===== config.mk =====
export PLATFORM = ihp-sg13g2
export DESIGN_NAME = pbuf_loader
export DESIGN_NICKNAME = d
export VERILOG_FILES = /design/src/rtl/pbuf_loader_pkg.sv /design/src/rtl/pbuf_phase_gen.sv /design/src/rtl/pbuf_loader.sv
export SDC_FILE = /design/constraint.sdc
export NUM_CORES = 1
export LEC_CHECK = 0
export ABC_AREA = 1
export BUFFER_PORTS_ARGS = -buffer_cell sg13g2_buf_2
export CORE_ASPECT_RATIO = 0.75
export CORE_MARGIN = 35
export CORE_UTILIZATION = 40
export CTS_CLUSTER_SIZE = 6
export DETAILED_ROUTE_END_ITERATION = 10
export HOLD_SLACK_MARGIN = 0.06
export PLACE_DENSITY = 0.67
export SLEW_MARGIN = 20
export SYNTH_ARGS = -nofsm -noshare
export SYNTH_HDL_FRONTEND = slang
export SYNTH_SLANG_ARGS = --single-unit

===== constraint.sdc =====
create_clock -name clk -period 1 [get_ports clk]
set_clock_uncertainty 0.1 [all_clocks]
set_input_delay 0.15 -clock clk [delete_from_list [all_inputs] [get_ports clk]]
set_output_delay 0.15 -clock clk [all_outputs]
set_load 0.05 [all_outputs]

===== src/rtl/pbuf_loader_pkg.sv =====
// Shared definitions for the programming-buffer chain loader.
//   state_t        : loader FSM states (one pass through SETUP..GAP1 per chain bit)
//   DEF_CHAIN_LEN  : default number of configuration bits in the chain
//   DEF_PHASE_CYC  : default clk cycles each programming clock phase is high
//   DEF_GAP_CYC    : default clk cycles both programming clocks are low between phases
package pbuf_loader_pkg;

  typedef enum logic [2:0] {
    IDLE,
    SETUP,
    PH0,
    GAP0,
    PH1,
    GAP1
  } state_t;

  localparam int unsigned DEF_CHAIN_LEN = 6;
  localparam int unsigned DEF_PHASE_CYC = 2;
  localparam int unsigned DEF_GAP_CYC   = 1;

endpackage


===== src/rtl/pbuf_phase_gen.sv =====
// Sequencer for the two-phase programming clocks of one load.
// Ports:
//   clk, rst    : block clock, synchronous active-high reset
//   start       : load request, honoured only in IDLE
//   last_bit    : current bit is the final chain bit (from the bit counter)
//   state       : registered FSM state
//   prog_clk0   : registered first-phase clock, high exactly in PH0
//   prog_clk1   : registered second-phase clock, high exactly in PH1
//   setup_next  : the next state is SETUP (used to launch a new data bit)
//   bit_end     : this cycle is the final GAP1 cycle of a bit
module pbuf_phase_gen
  import pbuf_loader_pkg::*;
#(
  parameter int unsigned PHASE_CYC = DEF_PHASE_CYC,
  parameter int unsigned GAP_CYC   = DEF_GAP_CYC
) (
  input  logic   clk,
  input  logic   rst,
  input  logic   start,
  input  logic   last_bit,
  output state_t state,
  output logic   prog_clk0,
  output logic   prog_clk1,
  output logic   setup_next,
  output logic   bit_end
);

  localparam int unsigned MAX_CYC = (PHASE_CYC > GAP_CYC) ? PHASE_CYC : GAP_CYC;
  localparam int unsigned CW      = $clog2(MAX_CYC + 1);

  state_t        state_next;
  logic [CW-1:0] cnt;
  logic [CW-1:0] cnt_next;
  logic          phase_last;
  logic          gap_last;

  assign phase_last = (cnt == CW'(PHASE_CYC - 1));
  assign gap_last   = (cnt == CW'(GAP_CYC - 1));

  always_comb begin
    state_next = state;
    cnt_next   = cnt;
    bit_end    = 1'b0;
    case (state)
      IDLE: begin
        if (start) state_next = SETUP;
      end
      SETUP: begin
        state_next = PH0;
        cnt_next   = '0;
      end
      PH0: begin
        if (phase_last) begin
          state_next = GAP0;
          cnt_next   = '0;
        end else begin
          cnt_next = cnt + CW'(1);
        end
      end
      GAP0: begin
        if (gap_last) begin
          state_next = PH1;
          cnt_next   = '0;
        end else begin
          cnt_next = cnt + CW'(1);
        end
      end
      PH1: begin
        if (phase_last) begin
          state_next = GAP1;
          cnt_next   = '0;
        end else begin
          cnt_next = cnt + CW'(1);
        end
      end
      GAP1: begin
        if (gap_last) begin
          bit_end    = 1'b1;
          cnt_next   = '0;
          state_next = last_bit ? IDLE : SETUP;
        end else begin
          cnt_next = cnt + CW'(1);
        end
      end
      default: begin
        state_next = IDLE;
        cnt_next   = '0;
      end
    endcase
  end

  assign setup_next = (state_next == SETUP);

  // Clocks are decoded from the next state so that they come straight from
  // flops yet line up exactly with the PH0/PH1 state cycles.
  always_ff @(posedge clk) begin
    if (rst) begin
      state     <= IDLE;
      cnt       <= '0;
      prog_clk0 <= 1'b0;
      prog_clk1 <= 1'b0;
    end else begin
      state     <= state_next;
      cnt       <= cnt_next;
      prog_clk0 <= (state_next == PH0);
      prog_clk1 <= (state_next == PH1);
    end
  end

endmodule


===== src/rtl/pbuf_loader.sv =====
// Serial loader for a two-phase (master/slave) configuration chain.
// Shifts cfg_word into the chain MSB first while reading the previous chain
// image back from prog_out, which is presented on rb_word when the load ends.
// Ports:
//   clk, rst   : block clock, synchronous active-high reset
//   start      : one-cycle load request (ignored while busy)
//   cfg_word   : image to load, sampled on the accepted start cycle
//   busy       : load in progress
//   done       : one-cycle pulse at load completion
//   rb_word    : chain contents captured during the last completed load
//   prog_in    : serial data to the chain
//   prog_clk0  : master-capture programming clock
//   prog_clk1  : slave-transfer programming clock
//   prog_out   : serial data from the last chain stage
module pbuf_loader
  import pbuf_loader_pkg::*;
#(
  parameter int unsigned CHAIN_LEN = DEF_CHAIN_LEN,
  parameter int unsigned PHASE_CYC = DEF_PHASE_CYC,
  parameter int unsigned GAP_CYC   = DEF_GAP_CYC
) (
  input  logic                 clk,
  input  logic                 rst,
  input  logic                 start,
  input  logic [CHAIN_LEN-1:0] cfg_word,
  output logic                 busy,
  output logic                 done,
  output logic [CHAIN_LEN-1:0] rb_word,
  output logic                 prog_in,
  output logic                 prog_clk0,
  output logic                 prog_clk1,
  input  logic                 prog_out
);

  localparam int unsigned BW = $clog2(CHAIN_LEN + 1);

  state_t               state;
  logic                 setup_next;
  logic                 bit_end;
  logic                 last_bit;
  logic                 accept;
  logic [CHAIN_LEN-1:0] shift_q;
  logic [CHAIN_LEN-1:0] cap_q;
  logic [BW-1:0]        bit_cnt;

  assign accept   = (state == IDLE) && start;
  assign last_bit = (bit_cnt == BW'(CHAIN_LEN - 1));
  assign busy     = (state != IDLE);

  pbuf_phase_gen #(
    .PHASE_CYC (PHASE_CYC),
    .GAP_CYC   (GAP_CYC)
  ) u_phase_gen (
    .clk        (clk),
    .rst        (rst),
    .start      (start),
    .last_bit   (last_bit),
    .state      (state),
    .prog_clk0  (prog_clk0),
    .prog_clk1  (prog_clk1),
    .setup_next (setup_next),
    .bit_end    (bit_end)
  );

  always_ff @(posedge clk) begin
    if (rst) begin
      shift_q <= '0;
      cap_q   <= '0;
      bit_cnt <= '0;
      rb_word <= '0;
      prog_in <= 1'b0;
      done    <= 1'b0;
    end else begin
      done <= 1'b0;
      // The first bit is taken straight from cfg_word so it is on prog_in
      // in the very first SETUP cycle; shift_q holds the remaining bits.
      if (accept) begin
        prog_in <= cfg_word[CHAIN_LEN-1];
        shift_q <= cfg_word << 1;
        bit_cnt <= '0;
      end else if (setup_next) begin
        prog_in <= shift_q[CHAIN_LEN-1];
        shift_q <= shift_q << 1;
      end

      if (state == SETUP) begin
        cap_q <= (cap_q << 1) | CHAIN_LEN'(prog_out);
      end

      if (bit_end) begin
        if (last_bit) begin
          done    <= 1'b1;
          rb_word <= cap_q;
        end else begin
          bit_cnt <= bit_cnt + BW'(1);
        end
      end
    end
  end

endmodule


==> results.sh, run 1 <==
export IMPL_multi_input_area_um2=1050
export IMPL_slew_viol_final=0
export IMPL_crit_type="reg -> reg"
export IMPL_viasPerCell=4.95
export IMPL_wl_per_cell_um=19.4
export IMPL_core_area_um2=5920
export IMPL_synth_seq_area_share=0.556
export IMPL_synth_top_area_frac=0.556
export IMPL_ant_nets=0
export IMPL_synth_warnings=1
export IMPL_cts_tree="built"
export IMPL_reg2reg_depth=9
export IMPL_synth_top_area_cell="dfrbpq_1"
export IMPL_whs_path_depth=4
export IMPL_grt_setup_unrepaired="yes"
export IMPL_antenna_found_initial=0
export IMPL_drv_fanout=0
export IMPL_p_sw_w=0.000510
export IMPL_gp_congestion=0.478
export IMPL_pre_cts_ws_ns=-0.0792
export IMPL_register_area_um2=1430
export IMPL_well_tap_count=0
export IMPL_syn_area_um2=2560
export IMPL_rows=17
export IMPL_hold_viol_final=0
export IMPL_via_count=1350
export IMPL_drtIter0Drc=108
export IMPL_switching_share=0.190
export IMPL_tightest_slew_ns=0.246
export IMPL_timing_fmax_ghz=0.931
export IMPL_nFillCells=330
export IMPL_min_to="cap_q[4]"
export IMPL_whs_ns=0.109
export IMPL_die_area_um2=22600
export IMPL_setup_slack_ns=-0.0743
export IMPL_grt_max_degree=9
export IMPL_path_clk_slew_ns=0.04
export IMPL_clk_path_buf_depth=2
export IMPL_violations="setup timing"
export IMPL_dr_pass1_iters=4
export IMPL_cap_violations=0
export IMPL_gr_total_overflow=0
export IMPL_arrival_ns=1.07
export IMPL_clockPowerShare=0.248
export IMPL_yosysUniqueCellTypes=24
export IMPL_final_min_clock_period_ns=1.07
export IMPL_dieHeight_um=139
export IMPL_cp_required_ns=1.00
export IMPL_io_pins=21
export IMPL_die_w_um=162
export IMPL_root_buffer="buf_4"
export IMPL_outcome="complete, but fails checks"
export IMPL_seq_power_share=0.621
export IMPL_hold_path_class="in -> reg"
export IMPL_cp_max_fo=8
export IMPL_syn_to_final_growth_pct=43.9
export IMPL_grt_usage=0.0317
export IMPL_grt_pass1_wl_mm=7.91
export IMPL_layout_drive_gt1_share=0.308
export IMPL_insertion_delay_ns=0.22
export IMPL_endpoint_kind="flop"
export IMPL_peakVddDrop_mv=5.75
export IMPL_hpwlAfterDp_mm=3.71
export IMPL_slew_limit_headroom=0.902
export IMPL_r2r_start="u_phase_gen.state[0]"
export IMPL_numCtsBuffers=9
export IMPL_cts_sinks=29
export IMPL_setup_viol=23
export IMPL_nets=279
export IMPL_synthCells=164
export IMPL_start_kind="flop"
export IMPL_finish_utilization=0.621
export IMPL_p_per_area_nw_per_um2=731
export IMPL_post_route_period_util=1.07
export IMPL_hp_start="rst"
export IMPL_diodes=0
export IMPL_r2r_end="shift_q[4]"
export IMPL_grt_pass1_vias=1373
export IMPL_pwr_share_comb=0.131
export IMPL_internal_power_w=0.00218
export IMPL_synth_top_cells_by_area="dfrbpq_1 (56%), a21oi_1 (7.8%), nand2_1 (6.0%)"
export IMPL_yosys_register_bits=29
export IMPL_leakage_nw=159
export IMPL_numPortBuffers=20
export IMPL_ff2ff_setup_slack_ns=-0.07
export IMPL_tns_ns=-0.931
export IMPL_drc_errors=0
export IMPL_htree_levels=3
export IMPL_wirelength_mm=5.30
export IMPL_syn_area_per_cell_um2=15.6
export IMPL_start_util=0.432
## worst max path at each step
stage / start / end / slack [ns] / cells past startpoint
after floorplan: u_phase_gen.state[1] / u_phase_gen.state[0] / -0.03 / 7
after CTS: u_phase_gen.state[1] / rb_word[5] / -0.06 / 7
after detailed placement: u_phase_gen.state[1] / shift_q[4] / -0.08 / 7
final: u_phase_gen.state[0] / shift_q[4] / -0.07 / 9
after global placement: u_phase_gen.state[1] / rb_word[5] / -0.04 / 7
after global routing: u_phase_gen.state[0] / shift_q[2] / -0.15 / 6
## cells in the mapped netlist (all sizes together)
library cell and instances:
nand3 10, nand4 4, inv 21, nand3b 1, dfrbpq 29, nor2 15, o21ai 16, nor3 5
buf 4, nor2b 6, a21oi 22, a22oi 2, nand2b 3, or2 1, nand2 24, tiehi 1
## layout make-up
cell class                      count  area share
Clock buffer                       12      0.0414
Tie cell                           29      0.0572
Clock inverter                      3     0.00444
Sequential cell                    29       0.388
Timing Repair Buffer               70       0.187
Inverter                           21      0.0360
Multi-Input combinational cell    109       0.286
## what timing repair did
item                       in CTS  in global routing
hold endpoints to repair        5                  0
gates resized for setup        18                 22
setup endpoints to repair      22                 29
pin swaps                      12                 11
setup buffers                   9                  9
hold buffers                    3                  0
## placed cells by master, fill, tap and decap left out, types with 3 or more instances in the layout
cell           netlist  final
nand2b_1             3      3
nand4_1              4      4
a21oi_1             22     16
buf_2                1     31
dlygate4sd3_1        0      3
inv_2                1      4
nand2_1             21     12
dfrbpq_1            29     26
nand3_1             10     10
nor2_1              13     10
tiehi                1     29
nand2_2              3     12
nor2b_2              1      3
buf_4                2     11
o21ai_1             16     16
a21oi_2              0      6
inv_1               19     18
nor3_1               4      3
buf_8                0      5
nor2_2               2      5
nor2b_1              5      3
buf_1                1     32
dfrbpq_2             0      3
## per-layer routing
metal / up-vias / wire (um) / track usage / share of wire
Metal5: - / 0 / 0 / 0
Metal4: 0 / 85 / 0 / 0.016
Metal3: 18 / 2290 / 0.0547 / 0.43
Metal2: 583 / 2920 / 0.0738 / 0.55
Metal1: 749 / - / - / -
## power by group through the flow
stage | sequential [W] | clock (W) | combinational, W
after floorplan | 0.00169 | 0 | 0.000158
after global placement | 0.00168 | 0 | 0.000259
after detailed placement | 0.00169 | 0 | 0.000261
after CTS | 0.00167 | 0.000680 | 0.000313
after global routing | 0.00167 | 0.000730 | 0.000387
final | 0.00167 | 0.000667 | 0.000352
## sequential cells by signal, indices dropped and copies added, names as in the netlist
register and count:
bit_cnt 3, cap_q 6, done 1, prog_in 1, rb_word 6, shift_q 5
u_phase_gen.cnt 2, u_phase_gen.prog_clk0 1, u_phase_gen.prog_clk1 1, u_phase_gen.state 3
## metrics by stage
stage	cell area, um2	power [W]	std cells
CTS	3540	0.00266	266
detailed placement	3170	0.00195	239
finish	3680	0.00269	273
floorplan	2780	0.00185	192
global placement	3170	0.00194	239
global route	3680	0.00279	273
## cells by family (layout without fill, tap and decap cells)
logic type / after synthesis / count (layout) / synth area share
buffers and inverters: 25 / 106 / 0.0653
and+or+nand+nor: 69 / 69 / 0.233
AOI/OAI and AO/OA: 40 / 40 / 0.143
other: 1 / 29 / 0.00284
DFF: 29 / 29 / 0.556
## worst max-delay path, stage by stage (launching register included)
cell	delay, ns
dfrbpq_2	0.21
buf_1	0.09
nor2_2	0.06
nand3_1	0.12
buf_8	0.12
buf_8	0.08
nand2_2	0.03
nand2_1	0.05
nand2_2	0.04
a21oi_2	0.06
Note: power is estimated with default switching activity, not from simulation.
==> inputs of run 2 (changes only) <==
--- a/config.mk
+++ b/config.mk
@@ -13,8 +13,9 @@
 export CTS_CLUSTER_SIZE = 6
 export DETAILED_ROUTE_END_ITERATION = 10
 export HOLD_SLACK_MARGIN = 0.06
-export PLACE_DENSITY = 0.67
+export PLACE_DENSITY = 0.66
 export SLEW_MARGIN = 20
 export SYNTH_ARGS = -nofsm -noshare
 export SYNTH_HDL_FRONTEND = slang
+export SYNTH_HIERARCHICAL = 1
 export SYNTH_SLANG_ARGS = --single-unit
==> results.sh, run 2 <==
export IMPL_outcome="complete, but fails checks"
export IMPL_violations="setup timing"
export IMPL_hold_path_class="in -> reg"
export IMPL_endpoint_kind="flop"
export IMPL_synth_seq_area_share=0.505
export IMPL_io_pins=21
export IMPL_die_area_um2=23800
export IMPL_yosysMostFrequentCell="nand2_1"
export IMPL_gp_congestion=0.493
export IMPL_top_regs="cap_q: 6 flops, rb_word: 6 flops, shift_q: 5 flops"
export IMPL_ant_nets=0
export IMPL_start_kind="flop"
export IMPL_insertion_delay_ns=0.22
export IMPL_p_per_area_nw_per_um2=713
export IMPL_busiest_layer="Metal2"
export IMPL_dr_pass1_iters=4
export IMPL_wl_metal3_mm=2.70
export IMPL_dieHeight_um=143
export IMPL_setup_slack_ns=-0.196
export IMPL_tightest_slew_ns=0.200
export IMPL_arrival_ns=1.19
export IMPL_timing_fmax_ghz=0.836
export IMPL_cts_hold_buf=2
export IMPL_hpwlAfterDp_mm=4.02
export IMPL_nets=313
export IMPL_r2r_start="u_phase_gen/state[2]"
export IMPL_htree_levels=3
export IMPL_path_clk_slew_ns=0.04
export IMPL_layout_common_cells="buf_1 (39), tiehi (29), buf_2 (28), inv_1 (23)"
export IMPL_wl_per_cell_um=18.4
export IMPL_grt_pass1_vias=1464
export IMPL_synth_top_cells_by_area="dfrbpq_1 (51%), nand2_1 (7.7%), a21oi_1 (6.1%)"
export IMPL_worstSetupStartpoint="u_phase_gen/state[2]"
export IMPL_syn_area_per_cell_um2=14.6
export IMPL_core_area_um2=6560
export IMPL_yosysUniqueCellTypes=22
export IMPL_slew_limit_headroom=0.920
export IMPL_synthCells=192
export IMPL_cp_max_fo=6
export IMPL_cp_required_ns=1.00
export IMPL_cts_sinks=29
export IMPL_drv_fanout=0
export IMPL_antenna_found_initial=0
export IMPL_grt_setup_unrepaired="yes"
export IMPL_synth_top_area_frac=0.505
export IMPL_gr_total_overflow=0
export IMPL_fin_cells=307
export IMPL_hp_start="rst"
export IMPL_crit_type="reg -> reg"
export IMPL_grt_pass1_wl_mm=8.68
export IMPL_leakage_nw=181
export IMPL_drtIter0Drc=91
export IMPL_viasPerCell=4.86
export IMPL_drt_metal2_wl_mm=2.87
export IMPL_peakVddDrop_mv=6.55
export IMPL_layout_commonest_cell="buf_1"
export IMPL_grtUsagemetal3=0.0577
export IMPL_post_route_period_util=1.20
export IMPL_placed_cells=272
export IMPL_cap_violations=0
export IMPL_hold_viol_final=0
export IMPL_numPortBuffers=20
export IMPL_synthTopCellsByCount="nand2_1 (30), dfrbpq_1 (29), inv_1 (23), nor2_1 (21), a21oi_1 (19)"
export IMPL_metal4_usage=0
export IMPL_grt_max_degree=9
export IMPL_die_w_um=167
export IMPL_synth_ff_type="dfrbpq_1"
export IMPL_rows=18
export IMPL_use_metal2=0.0710
export IMPL_via_count=1491
export IMPL_nFillCells=377
export IMPL_finish_utilization=0.608
export IMPL_yosys_register_bits=29
export IMPL_syn_to_final_growth_pct=42.0
export IMPL_wirelength_mm=5.65
export IMPL_synth_top_area_cell="dfrbpq_1"
export IMPL_slew_viol_final=0
export IMPL_setup_viol=24
export IMPL_pre_cts_ws_ns=-0.139
export IMPL_syn_area_um2=2810
export IMPL_grt_usage=0.0318
export IMPL_dr_wl_metal4_um=82
export IMPL_start_util=0.428
export IMPL_drc_errors=0
export IMPL_well_tap_count=0
export IMPL_synth_warnings=4
export IMPL_root_buffer="buf_4"
export IMPL_clk_path_buf_depth=2
export IMPL_cts_tree="built"
export IMPL_final_min_clock_period_ns=1.20
export IMPL_layout_drive_gt1_share=0.313
export IMPL_diodes=0
export IMPL_numCtsBuffers=9
==> run 2: cell types whose count changed in the layout (fill, tap and decap cells not counted), moves of 4 or more <==
cell,delta
dfrbpq_2,+4
dfrbpq_1,-4
inv_1,+5
nand2_1,+10
buf_1,+7
a21oi_2,-4
nor2_2,+12
==> run 2: timing repair <==
| item | 4_1_cts | 5_1_grt |
|---|---|---|
| setup buffers | 15 | 8 |
| hold endpoints to repair | 6 | 5 |
| cloned | 0 | 0 |
| endpoints found under the setup margin | 23 | 28 |
| gates resized for setup | 21 | 21 |
| pin swaps | 24 | 20 |
==> run 2: logic make-up after synthesis <==
family	after synthesis	share of synthesized area
XOR/XNOR	2	0.0103
AND/OR/NAND/NOR	90	0.271
other	2	0.00516
flip-flops	29	0.505
buffers and inverters	33	0.0917
AO/OA/AOI/OAI	36	0.116
==> run 2: per-stage QoR <==
stage / hold slack, ns / power (W) / instance area [um2] / setup TNS, ns
floorplan: 0.162 / 0.00198 / 3050 / -0.801
global placement: 0.192 / 0.00209 / 3440 / -1.52
detailed placement: 0.192 / 0.00209 / 3440 / -1.83
CTS: 0.0272 / 0.00282 / 3870 / -1.41
global route: 0.0178 / 0.00297 / 3990 / -3.91
finish: 0.0309 / 0.00285 / 3990 / -2.39
==> run 2: cell type report <==
type	count	area (um2)	area share
sequential	29	1430	0.359
multi-input combinational	128	1200	0.300
timing repair buffer	78	795	0.199
tie	29	210	0.0528
inverter	28	185	0.0464
clock buffer	12	152	0.0382
clock inverter	3	16.3	0.00409
==> run 2: power breakdown <==
group	internal [W]	total, W	switching, W
Clock	0.000371	0.000665	0.000294
Sequential	0.00167	0.00172	0.0000433
Combinational	0.000215	0.000463	0.000248
==> run 2: worst max-delay path, cell delays in order, from the launching register on <==
cell and delay, ns:
dfrbpq_2 0.24, inv_4 0.04, nor2_2 0.08, inv_2 0.05, nor2_2 0.08, nor3_2 0.06
nor2b_2 0.17, nand2_1 0.09, nand2_1 0.04, nand2_1 0.05, a21oi_1 0.06
==> run 2: final timing paths <==
| check | to | slack [ns] | cells past startpoint |
|---|---|---|---|
| worst min-delay path | shift_q[2] | 0.03 | 2 |
| worst min register to register | cap_q[5] | 0.20 | 2 |
| worst max register to register | shift_q[2] | -0.20 | 10 |
| worst max-delay path | shift_q[2] | -0.20 | 10 |
==> run 2: metal layers <==
| layer | vias to the layer above | part of all wire |
|---|---|---|
| Metal1 | 833 | - |
| Metal5 | - | 0 |
| Metal3 | 21 | 0.48 |
| Metal4 | 0 | 0.015 |
| Metal2 | 637 | 0.51 |
==> inputs of run 3 (changes only) <==
--- a/config.mk
+++ b/config.mk
@@ -7,13 +7,17 @@
 export LEC_CHECK = 0
 export ABC_AREA = 1
 export BUFFER_PORTS_ARGS = -buffer_cell sg13g2_buf_2
+export CELL_PAD_IN_SITES_DETAIL_PLACEMENT = 1
+export CELL_PAD_IN_SITES_GLOBAL_PLACEMENT = 1
 export CORE_ASPECT_RATIO = 0.75
 export CORE_MARGIN = 35
 export CORE_UTILIZATION = 40
+export CTS_CLUSTER_DIAMETER = 150
 export CTS_CLUSTER_SIZE = 6
 export DETAILED_ROUTE_END_ITERATION = 10
 export HOLD_SLACK_MARGIN = 0.06
-export PLACE_DENSITY = 0.66
+export PLACE_DENSITY = 0.8
+export REMOVE_ABC_BUFFERS = 1
 export SLEW_MARGIN = 20
 export SYNTH_ARGS = -nofsm -noshare
 export SYNTH_HDL_FRONTEND = slang
==> results.sh, run 3 (synthesis gave the netlist of run 2 again) <==
export IMPL_nFillCells=485
export IMPL_die_area_um2=23800
export IMPL_r2r_end="shift_q[4]"
export IMPL_start_kind="flop"
export IMPL_grt_pass1_vias=1654
export IMPL_p_total_w=0.00288
export IMPL_tightest_slew_ns=0.201
export IMPL_drtIter0Drc=92
export IMPL_well_tap_count=0
export IMPL_endpoint_kind="flop"
export IMPL_violations="setup timing"
export IMPL_nets=315
export IMPL_die_w_um=167
export IMPL_diodes=0
export IMPL_grt_pass1_wl_mm=10.7
export IMPL_clk_path_buf_depth=2
export IMPL_htree_levels=3
export IMPL_timing_fmax_ghz=0.786
export IMPL_dieHeight_um=143
export IMPL_path_clk_slew_ns=0.04
export IMPL_dr_pass1_iters=4
export IMPL_pre_cts_ws_ns=-0.293
export IMPL_hold_path_class="in -> reg"
export IMPL_numCtsBuffers=9
export IMPL_register_area_um2=1430
export IMPL_setup_viol=27
export IMPL_leakage_nw=143
export IMPL_arrival_ns=1.27
export IMPL_postLayoutCellArea_um2=4030
export IMPL_grt_usage=0.0401
export IMPL_root_buffer="buf_4"
export IMPL_insertion_delay_ns=0.22
export IMPL_post_route_period_util=1.27
export IMPL_syn_to_final_growth_pct=43.3
export IMPL_wirelength_mm=7.10
export IMPL_whs_path_depth=4
export IMPL_multi_input_area_um2=1230
export IMPL_tns_ns=-2.86
export IMPL_path_cells="inv_2 > nand3_1 > inv_1 > nand2b_1 > nor2_2 > nor3_2 > nor2b_2 > nand2_1 > nand2_1 > nand2_1 > a21oi_1"
export IMPL_setup_slack_ns=-0.272
export IMPL_peakVddDrop_mv=4.40
export IMPL_viasPerCell=5.16
export IMPL_final_min_clock_period_ns=1.27
export IMPL_outcome="complete, but fails checks"
export IMPL_p_per_area_nw_per_um2=714
export IMPL_grt_setup_unrepaired="yes"
export IMPL_layout_commonest_cell="buf_1"
export IMPL_cp_max_fo=6
export IMPL_ff2ff_setup_slack_ns=-0.27
export IMPL_fin_cells=306
export IMPL_worstSetupStartpoint="bit_cnt[1]"
export IMPL_layout_common_cells="buf_1 (42), tiehi (29), buf_2 (25), dfrbpq_1 (24), inv_1 (22)"
export IMPL_wl_per_cell_um=23.2
export IMPL_gr_total_overflow=0
export IMPL_hold_viol_final=0
export IMPL_hpwlAfterDp_mm=4.74
export IMPL_start_util=0.428
export IMPL_grt_max_degree=9
export IMPL_numPortBuffers=20
export IMPL_crit_top_cell="nand2_1"
export IMPL_cts_sinks=29
export IMPL_drc_errors=0
export IMPL_cpMaxStageDelayCell="dfrbpq_1"
export IMPL_cts_tree="built"
export IMPL_top_regs="cap_q: 6 flops, rb_word: 6 flops, shift_q: 5 flops"
export IMPL_slew_viol_final=0
export IMPL_reg2reg_depth=11
export IMPL_io_pins=21
export IMPL_antenna_found_initial=0
export IMPL_ant_nets=0
export IMPL_gp_congestion=0.497
export IMPL_layout_drive_gt1_share=0.317
export IMPL_rows=18
export IMPL_slowest_delay_ns=0.20
export IMPL_cp_required_ns=1.00
export IMPL_drv_fanout=0
export IMPL_via_count=1580
export IMPL_crit_end="shift_q[4]"
export IMPL_core_area_um2=6560
export IMPL_cap_violations=0
export IMPL_crit_type="reg -> reg"
export IMPL_placed_cells=273
export IMPL_slew_limit_headroom=0.920
export IMPL_placed_area_um2=3410
export IMPL_r2r_start="bit_cnt[1]"
-- run 3: cell types whose count changed in the layout (fill, tap and decap cells not counted), sizes merged --
| cell | previous run | this run |
|---|---|---|
| buf | 88 | 86 |
| dlygate4sd3 | 2 | 3 |
-- run 3: worst min path at each step --
stage,start,end
5_1_grt,rst,bit_cnt[2]
3_3_place_gp,cap_q[5],cap_q[5]
6_report,rst,bit_cnt[2]
3_5_place_dp,cap_q[2],cap_q[2]
4_1_cts,rst,bit_cnt[2]
2_1_floorplan,rst,bit_cnt[1]
-- run 3: area by class of cell --
type                            instances  area share
Clock buffer                            9      0.0324
Inverter                               28      0.0455
Tie cell                               29      0.0523
Timing Repair Buffer                   80       0.206
Sequential cell                        29       0.355
Multi-Input combinational cell        128       0.305
Clock inverter                          3     0.00406
-- run 3: per-stage QoR --
step,hold slack (ns),utilization
6_report,0.0795,0.613
3_5_place_dp,0.196,0.520
3_3_place_gp,0.179,0.520
4_1_cts,0.0782,0.595
2_1_floorplan,0.103,-
5_1_grt,0.0876,0.613
-- run 3: repair_timing --
action,CTS,global route
pin swaps,21,16
endpoints found under the setup margin,26,28
gates resized for setup,41,19
hold endpoints to repair,4,0
hold buffers,3,0
gates cloned,0,0
setup buffers,23,7
-- run 3: power breakdown --
group	switching [W]	internal (W)
Clock	0.000292	0.000337
Sequential	0.0000433	0.00167
Combinational	0.000293	0.000237
-- run 3: critical path: cells and delay by family, from the launching register on --
family | cells | cell delay, ns
buffers and inverters | 2 | 0.10
flip-flops | 1 | 0.20
AND/OR/NAND/NOR | 8 | 0.69
AO/OA/AOI/OAI | 1 | 0.06
-- run 3: per-layer routing --
metal	GRT usage	part of all wire	wire (um)	vias up
Metal1	-	-	-	835
Metal2	0.104	0.57	4070	722
Metal3	0.0616	0.41	2930	23
Metal4	0	0.013	93	0
Metal5	0	0	0	-
